===== config.mk =====
export PLATFORM = asap7
export DESIGN_NAME = mem_access_unit
export DESIGN_NICKNAME = d
export VERILOG_FILES = /design/src/rtl/mem_access_unit.sv
export SDC_FILE = /design/constraint.sdc
export NUM_CORES = 1
export LEC_CHECK = 0
export BUFFER_PORTS_ARGS = -buffer_cell BUFx2_ASAP7_75t_R
export CAP_MARGIN = 0
export CORE_MARGIN = 1
export CORE_UTILIZATION = 45
export CORNER = TC
export CTS_CLUSTER_SIZE = 16
export DETAILED_ROUTE_END_ITERATION = 10
export GPL_TIMING_DRIVEN = 0
export PLACE_DENSITY = 0.72
export SLEW_MARGIN = 15
export SYNTH_ARGS = -nofsm -noshare
export SYNTH_HDL_FRONTEND = slang
export SYNTH_SLANG_ARGS = --single-unit

===== constraint.sdc =====
# times in ps, capacitances in fF
create_clock -name clk -period 350 [get_ports clk]
set_input_delay 17.5 -clock clk [delete_from_list [all_inputs] [get_ports clk]]
set_output_delay 17.5 -clock clk [all_outputs]
set_load 0.5 [all_outputs]

===== src/rtl/mem_access_unit.sv =====
// MEM-stage load/store unit: 1-cycle loads and SW, 2-cycle registered RMW for SB/SH.
// Backpressure: stall is raised during the read half of a sub-word store.
module mem_access_unit #(
  parameter int CNT_W  = 16,
  parameter int ADDR_W = 32
) (
  input  logic              clk,
  input  logic              rst,
  input  logic              req_valid,
  input  logic              req_we,
  input  logic [2:0]        funct3,
  input  logic [ADDR_W-1:0] addr,
  input  logic [31:0]       store_data,
  input  logic [31:0]       mem_rd,
  output logic [ADDR_W-1:0] mem_addr,
  output logic [31:0]       mem_wd,
  output logic              mem_we,
  output logic              stall,
  output logic [31:0]       load_data,
  output logic              load_valid,
  output logic              misaligned,
  output logic              illegal,
  output logic [CNT_W-1:0]  load_cnt,
  output logic [CNT_W-1:0]  store_cnt
);

  localparam logic [0:0] S_IDLE  = 1'b0;
  localparam logic [0:0] S_WRITE = 1'b1;

  logic [0:0]        state;
  logic [31:0]       merge_q;
  logic [ADDR_W-1:0] addr_q;

  logic        in_write;
  logic        req_ok;
  logic        is_word;
  logic        word_store;
  logic [31:0] byte_sh;
  logic [31:0] half_sh;
  logic [31:0] lane_mask;
  logic [31:0] lane_data;
  logic [31:0] merged;

  assign in_write = (state == S_WRITE);
  assign is_word  = (funct3 == 3'b010);

  always_comb begin
    misaligned = 1'b0;
    illegal    = 1'b0;
    if (req_valid) begin
      misaligned = ((funct3 == 3'b001 || funct3 == 3'b101) && addr[0]) ||
                   (is_word && (addr[1:0] != 2'b00));
      if (req_we)
        illegal = funct3[2] || (funct3 == 3'b011);
      else
        illegal = (funct3 == 3'b011) || (funct3 == 3'b110) || (funct3 == 3'b111);
    end
  end

  assign req_ok     = !rst && !in_write && req_valid && !misaligned && !illegal;
  assign word_store = req_ok && req_we && is_word;
  assign stall      = req_ok && req_we && !is_word;
  assign load_valid = req_ok && !req_we;

  assign mem_addr = in_write ? addr_q : addr;
  assign mem_we   = (in_write && !rst) || word_store;
  assign mem_wd   = in_write ? merge_q : (word_store ? store_data : 32'h0);

  // Little-endian lane extraction; half offsets come from addr[1] only.
  always_comb begin
    byte_sh   = mem_rd >> {addr[1:0], 3'b000};
    half_sh   = mem_rd >> {addr[1], 4'b0000};
    load_data = 32'h0;
    if (load_valid) begin
      case (funct3[1:0])
        2'b00:   load_data = funct3[2] ? {24'h0, byte_sh[7:0]}
                                       : {{24{byte_sh[7]}}, byte_sh[7:0]};
        2'b01:   load_data = funct3[2] ? {16'h0, half_sh[15:0]}
                                       : {{16{half_sh[15]}}, half_sh[15:0]};
        default: load_data = mem_rd;
      endcase
    end
  end

  always_comb begin
    if (funct3[1:0] == 2'b00) begin
      lane_mask = 32'h0000_00FF << {addr[1:0], 3'b000};
      lane_data = {4{store_data[7:0]}};
    end else begin
      lane_mask = 32'h0000_FFFF << {addr[1], 4'b0000};
      lane_data = {2{store_data[15:0]}};
    end
    merged = (mem_rd & ~lane_mask) | (lane_data & lane_mask);
  end

  always_ff @(posedge clk or posedge rst) begin
    if (rst) begin
      state   <= S_IDLE;
      merge_q <= 32'h0;
      addr_q  <= '0;
    end else if (in_write) begin
      state <= S_IDLE;
    end else if (stall) begin
      state   <= S_WRITE;
      merge_q <= merged;
      addr_q  <= addr;
    end
  end

  // Every commit to memory is a completed store, so mem_we drives store_cnt.
  always_ff @(posedge clk or posedge rst) begin
    if (rst) begin
      load_cnt  <= '0;
      store_cnt <= '0;
    end else begin
      if (load_valid && (load_cnt != '1))
        load_cnt <= load_cnt + {{(CNT_W-1){1'b0}}, 1'b1};
      if (mem_we && (store_cnt != '1))
        store_cnt <= store_cnt + {{(CNT_W-1){1'b0}}, 1'b1};
    end
  end

endmodule

===== asap7_excerpts/config.mk =====
# From asap7/config.mk (excerpt)
# The design's config.mk overrides what is set with ?=.
export DONT_USE_CELLS          = *x1p*_ASAP7* *xp*_ASAP7*
export DONT_USE_CELLS          += SDF* ICG*
export IO_PLACER_H             ?= M4
export IO_PLACER_V             ?= M5
export PLACE_DENSITY ?= 0.60
export MIN_ROUTING_LAYER       ?= M2
export MIN_CLK_ROUTING_LAYER   ?= M4
export MAX_ROUTING_LAYER       ?= M7

===== asap7_excerpts/tech.lef =====
# From asap7/lef/asap7_tech_1x_201209.lef (excerpt)
LAYER M1
  TYPE ROUTING ;
  DIRECTION VERTICAL ;
  PITCH 0.036 ;
  WIDTH 0.018 ;
END M1
LAYER M2
  TYPE ROUTING ;
  DIRECTION HORIZONTAL ;
  WIDTH 0.018 ;
  PITCH 0.045 0.036 ;
END M2
LAYER M3
  TYPE ROUTING ;
  DIRECTION VERTICAL ;
  PITCH 0.036 ;
  WIDTH 0.018 ;
END M3
LAYER M4
  TYPE ROUTING ;
  DIRECTION HORIZONTAL ;
  PITCH 0.048 ;
  WIDTH 0.024 ;
END M4
LAYER M5
  TYPE ROUTING ;
  DIRECTION VERTICAL ;
  PITCH 0.048 ;
  WIDTH 0.024 ;
END M5
LAYER M6
  TYPE ROUTING ;
  DIRECTION HORIZONTAL ;
  PITCH 0.064 ;
  WIDTH 0.032 ;
END M6
LAYER M7
  TYPE ROUTING ;
  DIRECTION VERTICAL ;
  PITCH 0.064 ;
  WIDTH 0.032 ;
  TYPE ROUTING ;
  DIRECTION VERTICAL ;
END M7
# From asap7/lef/asap7sc7p5t_28_R_1x_220121a.lef (excerpt)
SITE asap7sc7p5t
  CLASS CORE ;
  SIZE 0.054 BY 0.270 ;
END asap7sc7p5t

===== asap7_excerpts/setRC.tcl =====
# From asap7/setRC.tcl (excerpt)
# Resistance in kohm and capacitance in fF, per um of wire. Final timing uses extracted values instead.
set_layer_rc -layer M2 -resistance 4.62311E-02 -capacitance 1.84542E-01
set_layer_rc -layer M3 -resistance 3.63251E-02 -capacitance 1.53955E-01
set_layer_rc -layer M4 -resistance 2.03083E-02 -capacitance 1.89434E-01
set_layer_rc -layer M5 -resistance 1.93005E-02 -capacitance 1.71593E-01
set_layer_rc -layer M6 -resistance 1.18619E-02 -capacitance 1.76146E-01
set_layer_rc -layer M7 -resistance 1.25311E-02 -capacitance 1.47030E-01
set_wire_rc -signal -resistance 3.23151E-02 -capacitance 1.73323E-01
set_wire_rc -clock -resistance 5.13971E-02 -capacitance 1.44549E-01

===== asap7_excerpts/cells.lib =====
/* Excerpt of the cell library that the flow read, with its values unchanged. Cells: for some kinds
   of gate, the type with the most instances after synthesis of run 1. Some cells of the worst setup
   path after layout of run 1 are included. Delay tables are given for some arcs of that path. Where
   several tables fit an arc's edges, the slowest sets its delay; tables that set no delay on this
   path are left out. Units and nominal conditions, the same in each file, are given once.
   Everything else is left out. */
/* asap7/lib/NLDM/asap7sc7p5t_AO_RVT_TT_nldm_211120.lib.gz */
library (asap7sc7p5t_AO_RVT_TT_nldm_211120) {
  delay_model : table_lookup;
  capacitive_load_unit (1,ff);
  leakage_power_unit : "1pW";
  time_unit : "1ps";
  voltage_unit : "1V";
  input_threshold_pct_fall : 50;
  input_threshold_pct_rise : 50;
  nom_temperature : 25;
  nom_voltage : 0.7;
  output_threshold_pct_fall : 50;
  output_threshold_pct_rise : 50;
  slew_lower_threshold_pct_fall : 10;
  slew_lower_threshold_pct_rise : 10;
  slew_upper_threshold_pct_fall : 90;
  slew_upper_threshold_pct_rise : 90;
  operating_conditions (PVT_0P7V_25C) {
    process : 1;
    temperature : 25;
    voltage : 0.7;
  }
  lu_table_template (delay_template_7x7_x1) {
    variable_1 : input_net_transition;
    variable_2 : total_output_net_capacitance;
  }
  cell (AO21x1_ASAP7_75t_R) {
    area : 0.08748;
    leakage_power () {
      value : 121.333;
    }
    pin (Y) {
      direction : output;
      function : "(A1 * A2) + (B)";
      max_capacitance : 46.08;
    }
    pin (A1) {
      direction : input;
      capacitance : 0.556025;
    }
    pin (A2) {
      direction : input;
      capacitance : 0.57002;
    }
    pin (B) {
      direction : input;
      capacitance : 0.570737;
    }
  }
  cell (AO22x1_ASAP7_75t_R) {
    area : 0.13122;
    pin (Y) {
      direction : output;
      function : "(A1 * A2) + (B1 * B2)";
      max_capacitance : 46.08;
      timing () {
        related_pin : "B2";
        timing_sense : positive_unate;
        timing_type : combinational;
        when : "(!A1 * A2 * B1)";
        cell_rise (delay_template_7x7_x1) {
          index_1 ("5, 10, 20, 40, 80, 160, 320");
          index_2 ("0.72, 1.44, 2.88, 5.76, 11.52, 23.04, 46.08");
          values ( \
            "20.4686, 24.0851, 30.3757, 42.0767, 64.903, 110.341, 201.111", \
            "21.9957, 25.6786, 31.8615, 43.6085, 66.5274, 111.933, 202.706", \
            "25.1122, 28.6995, 35.01, 46.7221, 69.572, 115.023, 205.799", \
            "30.2377, 33.9196, 40.3092, 52.0595, 74.9167, 120.384, 211.162", \
            "37.1309, 40.9144, 47.3937, 59.2818, 82.3248, 127.866, 218.617", \
            "46.4157, 50.4368, 57.069, 68.9486, 91.9662, 137.744, 228.632", \
            "58.2418, 62.814, 69.8688, 81.9834, 104.684, 150.467, 241.987" \
          );
        }
      }
    }
    pin (A1) {
      direction : input;
      capacitance : 0.373286;
    }
    pin (A2) {
      direction : input;
      capacitance : 0.408576;
    }
    pin (B1) {
      direction : input;
      capacitance : 0.396932;
    }
    pin (B2) {
      direction : input;
      capacitance : 0.423442;
    }
  }
}
/* asap7/lib/NLDM/asap7sc7p5t_INVBUF_RVT_TT_nldm_220122.lib.gz */
library (asap7sc7p5t_INVBUF_RVT_TT_nldm_211120) {
  lu_table_template (delay_template_7x7_x1) {
    variable_1 : input_net_transition;
    variable_2 : total_output_net_capacitance;
  }
  cell (BUFx3_ASAP7_75t_R) {
    area : 0.08748;
    pin (Y) {
      direction : output;
      function : "A";
      max_capacitance : 92.16;
      timing () {
        related_pin : "A";
        timing_sense : positive_unate;
        timing_type : combinational;
        cell_rise (delay_template_7x7_x1) {
          index_1 ("5, 10, 20, 40, 80, 160, 320");
          index_2 ("1.44, 2.88, 5.76, 11.52, 23.04, 46.08, 92.16");
          values ( \
            "15.3359, 17.743, 21.9643, 29.8402, 45.2127, 75.7325, 136.685", \
            "17.108, 19.5031, 23.7218, 31.6066, 46.9681, 77.5072, 138.462", \
            "20.3993, 22.7706, 26.961, 34.7612, 50.1283, 80.6707, 141.619", \
            "25.6271, 28.069, 32.3295, 40.228, 55.5787, 85.9752, 146.954", \
            "32.6833, 35.2581, 39.5581, 47.4627, 62.842, 93.3083, 154.336", \
            "41.9449, 44.8229, 49.3642, 57.2867, 72.6131, 103.187, 164.469", \
            "53.6869, 56.99, 62.0785, 70.2437, 85.4655, 115.86, 176.886" \
          );
        }
      }
    }
    pin (A) {
      direction : input;
      capacitance : 0.62959;
    }
  }
}
/* asap7/lib/NLDM/asap7sc7p5t_OA_RVT_TT_nldm_211120.lib.gz */
library (asap7sc7p5t_OA_RVT_TT_nldm_211120) {
  cell (OA21x2_ASAP7_75t_R) {
    area : 0.10206;
    leakage_power () {
      value : 177.822;
    }
    pin (Y) {
      direction : output;
      function : "(A1 * B) + (A2 * B)";
      max_capacitance : 92.16;
    }
    pin (A1) {
      direction : input;
      capacitance : 0.554684;
    }
    pin (A2) {
      direction : input;
      capacitance : 0.584891;
    }
    pin (B) {
      direction : input;
      capacitance : 0.572654;
    }
  }
}
/* asap7/lib/NLDM/asap7sc7p5t_SEQ_RVT_TT_nldm_220123.lib */
library (asap7sc7p5t_SEQ_RVT_TT_nldm_220123) {
  cell (DFFASRHQNx1_ASAP7_75t_R) {
    area : 0.37908;
    leakage_power () {
      value : 288.555;
    }
    pin (QN) {
      direction : output;
      function : "IQN";
      max_capacitance : 46.08;
    }
    pin (CLK) {
      direction : input;
      capacitance : 0.462899;
    }
    pin (D) {
      direction : input;
      capacitance : 0.561679;
    }
    pin (RESETN) {
      direction : input;
      capacitance : 0.73979;
    }
    pin (SETN) {
      direction : input;
      capacitance : 1.07945;
    }
    ff (IQN,IQNN) {
      clear : "!SETN";
      clocked_on : "CLK";
      next_state : "!D";
      preset : "!RESETN";
    }
  }
}
/* asap7/lib/NLDM/asap7sc7p5t_SIMPLE_RVT_TT_nldm_211120.lib.gz */
library (asap7sc7p5t_SIMPLE_RVT_TT_nldm_211120) {
  lu_table_template (delay_template_7x7_x1) {
    variable_1 : input_net_transition;
    variable_2 : total_output_net_capacitance;
  }
  cell (AND2x2_ASAP7_75t_R) {
    area : 0.08748;
    leakage_power () {
      value : 149.786;
    }
    pin (Y) {
      direction : output;
      function : "(A * B)";
      max_capacitance : 92.16;
    }
    pin (A) {
      direction : input;
      capacitance : 0.483326;
    }
    pin (B) {
      direction : input;
      capacitance : 0.526322;
    }
  }
  cell (NAND2x1_ASAP7_75t_R) {
    area : 0.08748;
    leakage_power () {
      value : 91.2355;
    }
    pin (Y) {
      direction : output;
      function : "(!A) + (!B)";
      max_capacitance : 46.08;
    }
    pin (A) {
      direction : input;
      capacitance : 0.990183;
    }
    pin (B) {
      direction : input;
      capacitance : 0.990331;
    }
  }
  cell (OR5x2_ASAP7_75t_R) {
    area : 0.13122;
    pin (Y) {
      direction : output;
      function : "(A) + (B) + (C) + (D) + (E)";
      max_capacitance : 92.16;
      timing () {
        related_pin : "A";
        timing_sense : positive_unate;
        timing_type : combinational;
        cell_fall (delay_template_7x7_x1) {
          index_1 ("5, 10, 20, 40, 80, 160, 320");
          index_2 ("1.44, 2.88, 5.76, 11.52, 23.04, 46.08, 92.16");
          values ( \
            "47.1492, 52.3594, 60.4951, 73.4326, 95.1638, 134.328, 209.777", \
            "48.0067, 53.2976, 61.4027, 74.4318, 96.1723, 135.373, 210.698", \
            "50.06, 55.2729, 63.3991, 76.363, 98.0929, 137.257, 212.728", \
            "54.971, 60.1742, 68.3048, 81.2342, 102.987, 142.145, 217.605", \
            "65.6903, 70.9453, 79.0984, 91.9964, 113.709, 152.927, 228.388", \
            "81.957, 87.2245, 95.4497, 108.686, 130.818, 170.35, 245.865", \
            "104.904, 110.568, 119.11, 132.372, 154.45, 194.21, 269.918" \
          );
        }
      }
    }
    pin (A) {
      direction : input;
      capacitance : 0.517105;
    }
    pin (B) {
      direction : input;
      capacitance : 0.469478;
    }
    pin (C) {
      direction : input;
      capacitance : 0.467634;
    }
    pin (D) {
      direction : input;
      capacitance : 0.469152;
    }
    pin (E) {
      direction : input;
      capacitance : 0.506193;
    }
  }
}

Word-level counts from Yosys, hierarchy flattened
Index checks and enable logic that the tools add are counted.
{ "word_totals": {"regBits": 97, "out_inout_bits": 133, "wordCells": 67, "inputBits": 103} }
{ "op_classes": {"n_shift": 4, "mux": 14, "n_addsub": 2, "n_bitwise": 5, "reduce_logical": 28, "n_eq_ne": 9} }
{ "op_table": {"columns": ["op", "count"], "rows": [
  ["32-bit two-way mux", 8],
  ["32-bit bitwise AND", 2],
  ["32-bit one-hot mux with 2 select lines", 1],
  ["16-bit by 1-bit adder with 16-bit output, second input constant", 2],
  ["16-bit inequality test, second input constant", 2],
  ["32-bit inverter", 1],
  ["32-bit OR", 1],
  ["16-bit by 5-bit << shifter with 32-bit output, first input constant", 1],
  ["8-bit by 5-bit << shifter with 32-bit output, first input constant", 1],
  ["32-bit by 5-bit right shift with 16-bit output", 1],
  ["32-bit by 5-bit right shift with 8-bit output", 1],
  ["1-bit logical AND", 13],
  ["3-bit == test, second input constant", 3],
  ["3-bit by 2-bit == test with 1-bit output, second input constant", 2],
  ["1-bit zero test", 6],
  ["1-bit logical OR", 6],
  ["1-bit two-way mux", 5],
  ["3-bit by 1-bit == test with 1-bit output, second input constant", 1],
  ["2-bit by 1-bit == test with 1-bit output, second input constant", 1],
  ["2-bit zero test", 1],
  ["2-bit AND reduction", 1],
  ["2-bit nonzero test", 1],
  ["1-bit inverter", 1]
]} }

Logic depth before layout (Yosys ltp)
Gate-level depths: netlist of run 1.
{ "depth": {"depth_word": 12, "mapped_depth": 9, "ltp_nobuf": 7} }

Least setup slack after synthesis of run 1
OpenSTA, ideal clock, no wires.
{ "synth_timing": {"path_kind": "register to register", "startpoint": "reg load_cnt[1]", "endpoint": "reg load_cnt[2]", "n_path_buf": 2, "setup_slack_ps": 9.7, "arrival_time_ps": 315.6, "path_stages_with_launch": 9, "setup_ps": 24.8, "period_less_slack_ps": 340.3, "path_cell_list": "DFFASRHQNx1 -> OR5x1 -> OR5x1 -> BUFx2 -> NOR2x1 -> OR4x2 -> BUFx6f -> OR3x1 -> XNOR2x1"} }
{ "synth_via": {"elab_chain_cells": 2} }
{ "synth_rtl": {"columns": ["item", "line", "rtl"], "rows": [
  ["start, declared", "23", "output logic [CNT_W-1:0] load_cnt,"],
  ["start signal, assigned", "117", "load_cnt <= load_cnt + {{(CNT_W-1){1'b0}}, 1'b1};"],
  ["parallel branches: the longest is 2 deep, another holds 16-bit by 1-bit adder with 16-bit output", null, null]
]} }
Several ways; the timed one is not identified.
A chain may end at the register's enable or synchronous reset.

Worst setup path in the final report of run 1
{ "layout_timing": {"startpoint": "reg state, in the netlist in_write", "endpoint": "out mem_wd[9]"} }
{ "layout_via": {"elab_chain_cells": 9} }
{ "layout_rtl": {"columns": ["item", "line", "rtl"], "rows": [
  ["start, declared", "30", "logic [0:0] state;"],
  ["start signal, assigned", "98", "state <= S_IDLE;"],
  ["start signal, assigned", "102", "state <= S_IDLE;"],
  ["start signal, assigned", "104", "state <= S_WRITE;"],
  ["1-bit zero test", "60", "assign req_ok = !rst && !in_write && req_valid && !misaligned && !illegal;"],
  ["1-bit logical AND (4 in a row)", "60", null],
  ["1-bit logical AND (2 in a row)", "61", "assign word_store = req_ok && req_we && is_word;"],
  ["32-bit two-way mux", "67", "assign mem_wd = in_write ? merge_q : (word_store ? store_data : 32'h0);"],
  ["32-bit two-way mux *", "67", null],
  ["end, declared", "16", "output logic [31:0] mem_wd,"]
]} }
Every way passes the cells marked *; elsewhere a longest branch is shown, timed or not.

Use of the excerpt's cells after synthesis of run 1
{ "synth_cells_by_type": {"columns": ["lib_cell", "count", "area_um2"], "rows": [
  ["DFFASRHQNx1", 97, 36.771],
  ["OA21x2", 95, 9.696],
  ["AND2x2", 93, 8.136],
  ["AO21x1", 85, 7.436],
  ["NAND2x1", 83, 7.261],
  ["AO22x1", 41, 5.380],
  ["BUFx3", 4, 0.350],
  ["other types (24)", 244, 21.054],
  ["all cells", 742, 96.082]
]} }

Worst setup path after layout of run 1, arc by arc
With extracted wires. A load is pins plus wire; the timer also models wire resistance, so a delay can differ from the table's value at that load.
{ "layout_path_start": {"path_kind": "register to output", "launch_clock_arrival_ps": 65.9} }
{ "layout_path_arcs": {"columns": ["lib_cell", "pins", "edges", "wire_delay_in_ps", "in_slew_ps", "load_cap_fF", "cell_delay_ps"], "rows": [
  ["DFFASRHQNx1", "CLK to QN", "rise to rise", 0.0, 28.8, 2.26, 68.8],
  ["INVx2", "A to Y", "rise to fall", 0.2, 34.3, 1.51, 11.9],
  ["OR5x2", "A to Y", "fall to fall", 0.2, 13.0, 4.82, 59.2],
  ["BUFx6f", "A to Y", "fall to fall", 0.2, 34.0, 2.79, 25.4],
  ["NOR2x2", "B to Y", "fall to rise", 0.2, 8.7, 6.85, 18.9],
  ["BUFx3", "A to Y", "rise to rise", 2.8, 38.3, 3.56, 28.5],
  ["AO22x1", "B2 to Y", "rise to rise", 0.5, 15.8, 1.19, 26.1],
  ["BUFx2", "A to Y", "rise to rise", 0.2, 16.8, 0.83, 19.7]
]} }
{ "layout_path_end": {"arrival_time_ps": 328.7, "t_required_ps": 332.5, "setup_slack_ps": 3.8} }

==> flow_summary.json, run 1 <==
{
  "max_cap_viol_count": 0,
  "criticalPathCategory": "reg -> out",
  "report.power.total_uw": 1090,
  "drive_above_1_share_pct": 54.2,
  "p_leak_uw": 0.111,
  "final_cell_mix": "BUFx2 (366), DFFASRHQNx1 (97), TIEHIx1 (97)",
  "cp_max_fo": 7,
  "layout.cells.non_filler": 1316,
  "hold_depth": 4,
  "placed_cells": 1179,
  "r2r_end": "store_cnt[0]$_DFFE_PP0P_",
  "synth_area_um2": 96.1,
  "numCtsBuffers": 9,
  "dieArea_um2": 276,
  "worst_hold_startpoint": "addr[30]",
  "drc": 0,
  "worst_slew_pin_slew_ps": 95.7,
  "drt_iter0_markers": 195,
  "hold_class": "in -> reg",
  "gp_congestion": 0.585,
  "cts_tree": "done",
  "core_um2": 209,
  "cp.arrival_ps": 329,
  "dp_hpwl_mm": 2.12,
  "fillers": 1247,
  "finalCriticalPeriod_ps": 346,
  "track_usage_pct": 11.8,
  "vias": 8830,
  "synth_ff_type": "DFFASRHQNx1",
  "antennaDiodeCount": 0,
  "slew_violations": 0,
  "initial_utilization_pct": 46.1,
  "power_density_nw_per_um2": 8240,
  "htreeDepth": 3,
  "placed_cell_area_um2": 121,
  "wl_per_cell_um": 2.14,
  "grt_pass1_vias": 8083,
  "io_buffers": 233,
  "clock_latency_ps": 68,
  "synthCells": 742,
  "status": "complete, no violations",
  "final_common_cell": "BUFx2",
  "hold_viol": 0,
  "grt-ovfl-total": 0,
  "max_freq_mhz": 2890,
  "die_h_um": 16.6,
  "rr_startpoint": "store_cnt[0]$_DFFE_PP0P_",
  "ys_warn_count": 1,
  "ff2ff_path_depth": 6,
  "rsz0062_at_grt": "yes",
  "cts.sinks": 97,
  "routed_wl_mm": 2.82,
  "syn_avg_cell_area_um2": 0.129,
  "fin_area_um2": 133,
  "grt_max_degree": 40,
  "drt_pass1_iterations": 4,
  "finalSetupViolations": 0,
  "ys_types": 31,
  "clk_pin_slew_ps": 32,
  "finish.net_count": 1308,
  "cts_root_buf": "BUFx4",
  "max_slew_margin_pct": 70.1,
  "r2r_slack_ps": 6,
  "cts.path.max_buffers": 2,
  "worst_setup_path_start_kind": "flop",
  "viasPerCell": 6.71,
  "cp.required_ps": 333,
  "ys_ff_latch": 97,
  "whs_endpoint": "addr_q[30]$_DFFE_PP0P_",
  "row_count": 53,
  "grt_first_pass_wirelength_mm": 4.17,
  "skew_ps": 5.63,
  "num_io_pins": 236,
  "ir_worst_vdd_mv": 2.72,
  "syn_to_final_growth_pct": 38.1,
  "die_w_um": 16.6,
  "synthArstFlopShare_pct": 100,
  "cp-end-kind": "output port",
  "seq_area_frac_synth_pct": 38.3,
  "setup_tns_ps": 0,
  "finalCritPeriodShare_pct": 98.9,
  "antenna_left": 0
}
synth_stat cells (9+ instances only):
library cell	n	area, um^2
OR5x1	9	1.05
AND2x2	93	8.14
AO21x1	85	7.44
XNOR2x2	18	2.89
BUFx2	38	2.77
OA21x2	95	9.70
DFFASRHQNx1	97	36.8
NOR2x1	11	0.962
INVx1	77	3.37
AO21x2	9	0.919
NAND2x1	83	7.26
OR3x1	12	1.05
OR4x1	10	1.02
AO22x1	41	5.38
AND3x1	18	1.57
routing by layer:
metal / wire [um] / part of all wire [%] / vias to the layer above / GRT usage [%]
M7: 0 / 0 / - / 0
M6: 0 / 0 / 0 / 0
M5: 195 / 6.9 / 0 / 5.43
M4: 359 / 13 / 171 / 4.52
M3: 1290 / 46 / 661 / 22.2
M2: 977 / 35 / 4672 / 26.1
M1: - / - / 3326 / -
area by class of cell:
class	instances	area [um^2]	share of cell area, %
plain buffers	45	3.85	2.90
clock buffers	11	1.20	0.901
clock inverters	5	0.656	0.494
inverters	79	3.59	2.70
multi-input cells	519	52.3	39.4
flip-flops and latches	97	36.8	27.7
well taps	106	3.09	2.33
tie cells	97	4.24	3.20
repair buffers	357	27.0	20.4
registers in the layout, indices dropped and copies added, names as in the netlist:
name	count
addr_q	32
in_write	1
load_cnt	16
merge_q	32
store_cnt	16
repair_timing:
action,4_1_cts,5_1_grt
setup buffers,11,6
setup endpoints to repair,67,67
gates resized for setup,13,12
hold buffers,91,12
hold endpoints to repair,75,12
pin swaps,3,2
gates cloned,2,0
how the worst max path moves through the flow:
stage,startpoint,end,cells past startpoint
after floorplan,load_cnt[1]$_DFFE_PP0P_,load_cnt[2]$_DFFE_PP0P_,8
after global placement,rst,merge_q[28]$_DFFE_PP0P_,2
after detailed placement,load_cnt[1]$_DFFE_PP0P_,load_cnt[2]$_DFFE_PP0P_,8
after CTS,in_write$_DFF_PP0_,mem_we,7
after global routing,in_write$_DFF_PP0_,mem_wd[9],7
final,in_write$_DFF_PP0_,mem_wd[9],7
cells by family after synthesis:
logic type	synth area share [%]
simple gates	23.3
compound gates	26.8
buf+inv	7.48
flops	38.3
xor+xnor	4.10
other cells	0.0455
critical path: stages (launching register included):
cell and delay, ps:
DFFASRHQNx1 69, INVx2 12, OR5x2 59, BUFx6f 25, NOR2x2 19, BUFx3 28
AO22x1 26, BUFx2 20
power by group:
group          leakage (uW)  internal [uW]  switching [uW]
Clock               0.00198           69.1             119
Combinational        0.0914            255             171
Sequential           0.0176            408            69.5
per-stage QoR:
step / util (%) / setup WS, ps / hold slack [ps]
2_1_floorplan: - / 9.66 / 28.2
3_3_place_gp: 57.7 / -23.5 / 45.9
3_5_place_dp: 58.1 / -15.3 / 42.8
4_1_cts: 62.8 / 1.33 / 0.00337
5_1_grt: 63.6 / -6.99 / 0.299
6_report: 63.6 / 3.78 / 3.77
No activity file was read; power rests on OpenSTA's default activity.
==> run 2, diff against run 1 <==
ABC_CLOCK_PERIOD_IN_PS = 350   (was unset)
GPL_TIMING_DRIVEN = unset   (was 0)
==> flow_summary.json, run 2 (synthesis gave the netlist of run 1 again) <==
{
  "finalCriticalPeriod_ps": 345,
  "dp_hpwl_mm": 1.95,
  "whs_endpoint": "addr_q[19]$_DFFE_PP0P_",
  "final_common_cell": "BUFx2",
  "skew_ps": 4.98,
  "max_cap_viol_count": 0,
  "track_usage_pct": 11.2,
  "cp-end-kind": "flop",
  "rsz0062_at_grt": "yes",
  "max_slew_margin_pct": 36.9,
  "wl_m2_um": 938,
  "top_layer_used": "M5",
  "io_buffers": 235,
  "p_leak_uw": 0.104,
  "cp_max_fo": 58,
  "status": "complete, no violations",
  "wl_per_cell_um": 2.07,
  "ff2ff_path_depth": 7,
  "drt_iter0_markers": 196,
  "hold_depth": 4,
  "finish.net_count": 1266,
  "placed_cell_area_um2": 119,
  "ir_worst_vdd_mv": 2.79,
  "power_density_nw_per_um2": 8250,
  "grt_pass1_vias": 7752,
  "setup_tns_ps": 0,
  "worst_hold_startpoint": "addr[19]",
  "slew_violations": 0,
  "cp.arrival_ps": 398,
  "worst_slew_pin_slew_ps": 202,
  "antenna_left": 0,
  "grt_max_degree": 97,
  "rr_startpoint": "in_write$_DFF_PP0_",
  "criticalPathCategory": "reg -> reg",
  "r2r_slack_ps": 5,
  "drc": 0,
  "gp_congestion": 0.573,
  "r2r_end": "addr_q[30]$_DFFE_PP0P_",
  "report.power.total_uw": 1060,
  "fin_area_um2": 129,
  "antennaDiodeCount": 0,
  "die_h_um": 16.6,
  "routed-wl-m4_um": 305,
  "numCtsBuffers": 9,
  "fin_ws_ps": 4.75,
  "finalCritPeriodShare_pct": 98.6,
  "hold_class": "in -> reg",
  "max_freq_mhz": 2900,
  "fillers": 1177,
  "num_io_pins": 236,
  "grt-ovfl-total": 0,
  "pre_cts_ws_ps": 11.2,
  "syn_to_final_growth_pct": 33.9,
  "clk_pin_slew_ps": 31,
  "hold_viol": 0,
  "worst_setup_path_start_kind": "flop",
  "dieArea_um2": 276,
  "cts_root_buf": "BUFx4",
  "final_cell_mix": "BUFx2 (333), DFFASRHQNx1 (97), TIEHIx1 (97)",
  "vias": 8580,
  "die_w_um": 16.6,
  "dr_wl_m3_mm": 1.21,
  "row_count": 53,
  "htreeDepth": 3,
  "finalSetupViolations": 0,
  "core_um2": 209,
  "routed_wl_mm": 2.63,
  "drt_pass1_iterations": 4,
  "cts_tree": "done",
  "grt_first_pass_wirelength_mm": 3.99,
  "cts.path.max_buffers": 2,
  "hold_slack_ps": 3.63,
  "viasPerCell": 6.73,
  "cts.sinks": 97,
  "largestRegisters": "addr_q: 32 flops, merge_q: 32 flops",
  "drive_above_1_share_pct": 52.6,
  "initial_utilization_pct": 46.1,
  "cp.required_ps": 402,
  "clock_latency_ps": 68
}
[run 2: changes by cell type in the layout (fill, tap and decap cells not counted), moves of 2 or more]
cell    before  now
BUFx2      366  333
BUFx3       26   21
BUFx4f       2    0
BUFx6f       7    5
NOR2x1       9   11
NOR2x2       3    1
[run 2: worst max path at each step]
stage / start / end / cells after the start
2_1_floorplan: load_cnt[1]$_DFFE_PP0P_ / load_cnt[2]$_DFFE_PP0P_ / 8
5_1_grt: in_write$_DFF_PP0_ / mem_wd[12] / 6
3_3_place_gp: store_cnt[4]$_DFFE_PP0P_ / store_cnt[0]$_DFFE_PP0P_ / 5
4_1_cts: in_write$_DFF_PP0_ / stall / 5
6_report: in_write$_DFF_PP0_ / addr_q[30]$_DFFE_PP0P_ / 7
3_5_place_dp: store_cnt[4]$_DFFE_PP0P_ / store_cnt[0]$_DFFE_PP0P_ / 5
[run 2: power breakdown]
group | switching (uW) | internal, uW | total [uW]
Sequential | 67.3 | 408 | 476
Clock | 117 | 58.2 | 175
Combinational | 169 | 242 | 410
Total | 353 | 708 | 1060
[run 2: repair_timing]
item	in CTS	in global routing
hold endpoints to repair	103	17
gates resized for setup	4	11
hold buffers	86	17
cloned	0	1
pin swaps	0	8
setup endpoints to repair	31	64
setup buffers	0	2
[run 2: per-stage QoR]
stage,cells,utilization (%)
6_report,1274,61.7
5_1_grt,1274,61.7
4_1_cts,1254,60.8
3_5_place_dp,1152,57.0
3_3_place_gp,1152,57.0
2_1_floorplan,838,-
[run 2: final cells by class]
| type | instances | area (um^2) | area share [%] |
|---|---|---|---|
| tap | 106 | 3.09 | 2.40 |
| inverter | 79 | 3.56 | 2.77 |
| sequential | 97 | 36.8 | 28.6 |
| multi-input combinational | 520 | 52.5 | 40.8 |
| timing repair buffer | 359 | 27.0 | 21.0 |
| clock inverter | 6 | 0.525 | 0.408 |
| tie | 97 | 4.24 | 3.30 |
| clock buffer | 10 | 0.991 | 0.771 |
[run 2: worst max-delay path, cell delays in order (launching register included)]
cell	delay (ps)
DFFASRHQNx1	70
INVx2	13
OR5x1	62
OR3x1	45
BUFx6f	38
NAND2x1	29
OA21x2	26
BUFx2	18
[run 2: layer usage]
layer	track usage, %	up-vias
M1	-	3243
M5	5.39	0
M4	3.87	176
M7	0	-
M2	25.6	4535
M3	20.5	626
M6	0	0
==> run 3, diff against run 2 <==
GPL_ROUTABILITY_DRIVEN = 0   (was unset)
PLACE_DENSITY = 0.79   (was 0.72)
==> flow_summary.json, run 3 (synthesis gave the netlist of run 1 again) <==
{
  "status": "complete, but fails checks",
  "violations": "setup timing",
  "hold_class": "in -> reg",
  "cp.required_ps": 333,
  "top_layer_used": "M5",
  "whs_endpoint": "addr_q[25]$_DFFE_PP0P_",
  "max_slew_margin_pct": 28.6,
  "dp_hpwl_mm": 1.97,
  "viasPerCell": 6.78,
  "die_w_um": 16.6,
  "num_io_pins": 236,
  "drt_iter0_markers": 162,
  "rsz0062_at_grt": "no",
  "cp-end-kind": "output port",
  "pre_cts_ws_ps": 15.0,
  "finish.net_count": 1248,
  "cts.path.max_buffers": 2,
  "dr_wl_m3_mm": 1.20,
  "finalCriticalPeriod_ps": 351,
  "cp_max_fo": 96,
  "ir_worst_vdd_mv": 2.96,
  "finalCritPeriodShare_pct": 100,
  "vias": 8513,
  "syn_to_final_growth_pct": 32.5,
  "power_density_nw_per_um2": 8430,
  "multi_input_area_um2": 52.2,
  "antenna_left": 0,
  "fillers": 1132,
  "io_buffers": 235,
  "r2r_slack_ps": 6,
  "slew_violations": 0,
  "antennaDiodeCount": 0,
  "grt_pass1_vias": 8020,
  "grt_max_degree": 97,
  "drc": 0,
  "ff2ff_path_depth": 5,
  "row_count": 53,
  "report.power.total_uw": 1070,
  "core_um2": 209,
  "drive_above_1_share_pct": 51.7,
  "initial_utilization_pct": 46.1,
  "max_freq_mhz": 2850,
  "die_h_um": 16.6,
  "p_leak_uw": 0.103,
  "final_cell_mix": "BUFx2 (315), DFFASRHQNx1 (97), TIEHIx1 (97)",
  "cts.sinks": 97,
  "wl_m2_um": 920,
  "hold_depth": 4,
  "area.sequential_um2": 36.8,
  "setup_tns_ps": -1.82,
  "routed_wl_mm": 2.60,
  "wl_per_cell_um": 2.07,
  "final_util_pct": 61.0,
  "htreeDepth": 3,
  "final_common_cell": "BUFx2",
  "clock_latency_ps": 66,
  "numCtsBuffers": 9,
  "cts_root_buf": "BUFx4",
  "routed-wl-m4_um": 307,
  "grt_first_pass_wirelength_mm": 3.97,
  "worst_slew_pin_slew_ps": 229,
  "largestRegisters": "addr_q: 32 flops, merge_q: 32 flops",
  "drt_pass1_iterations": 4,
  "clk_pin_slew_ps": 29,
  "dieArea_um2": 276,
  "rr_startpoint": "store_cnt[2]$_DFFE_PP0P_",
  "finalSetupViolations": 3,
  "worst_setup_path_start_kind": "flop",
  "cts_tree": "done",
  "worst_hold_startpoint": "addr[25]",
  "max_cap_viol_count": 0,
  "placed_cell_area_um2": 119,
  "grt-ovfl-total": 0,
  "hold_viol": 0,
  "fin_ws_ps": -0.814,
  "r2r_end": "store_cnt[0]$_DFFE_PP0P_",
  "track_usage_pct": 11.1,
  "skew_ps": 4.51,
  "criticalPathCategory": "reg -> out",
  "fin_area_um2": 127,
  "cp.arrival_ps": 333
}
-- run 3: worst max path at each step --
stage	cells after the start	endpoint	from
3_3_place_gp	5	store_cnt[0]$_DFFE_PP0P_	store_cnt[4]$_DFFE_PP0P_
4_1_cts	5	stall	in_write$_DFF_PP0_
5_1_grt	6	load_data[9]	in_write$_DFF_PP0_
2_1_floorplan	8	load_cnt[2]$_DFFE_PP0P_	load_cnt[1]$_DFFE_PP0P_
6_report	5	mem_addr[27]	in_write$_DFF_PP0_
3_5_place_dp	5	store_cnt[0]$_DFFE_PP0P_	store_cnt[4]$_DFFE_PP0P_
-- run 3: cell type report --
cell class	instances	share of cell area (%)
repair buffers	342	20.2
inverters	79	2.79
clock buffers	12	1.18
clock inverters	3	0.206
tie cells	97	3.33
flip-flops and latches	97	28.9
multi-input cells	519	41.0
well taps	106	2.43
-- run 3: worst max-delay path: stages (launching register included) --
cell	delay, ps
DFFASRHQNx1	70
INVx2	14
BUFx6f	33
NAND2x1	46
OA21x2	29
BUFx2	19
-- run 3: repair_timing --
item,4_1_cts,5_1_grt
hold endpoints to repair,111,1
gates resized for setup,3,1
setup buffers,0,3
pin swaps,1,2
hold buffers,79,1
setup endpoints to repair,49,44
-- run 3: metrics by stage --
| stage | cells | hold WS (ps) |
|---|---|---|
| 3_3_place_gp | 1157 | 45.8 |
| 6_report | 1255 | 3.48 |
| 2_1_floorplan | 838 | 28.2 |
| 4_1_cts | 1251 | 0.569 |
| 3_5_place_dp | 1157 | 46.1 |
| 5_1_grt | 1255 | 0.0968 |
-- run 3: per-layer routing --
| layer | up-vias | global-route usage, % |
|---|---|---|
| M7 | - | 0 |
| M6 | 0 | 0 |
| M5 | 0 | 5.11 |
| M4 | 151 | 3.91 |
| M3 | 589 | 21.4 |
| M2 | 4568 | 24.4 |
| M1 | 3205 | - |
-- run 3: power by group --
group	switching, uW	internal (uW)	leakage [uW]
clock network	109	84.3	0.00223
registers	67.4	409	0.0176
logic	168	237	0.0833
total	344	730	0.103
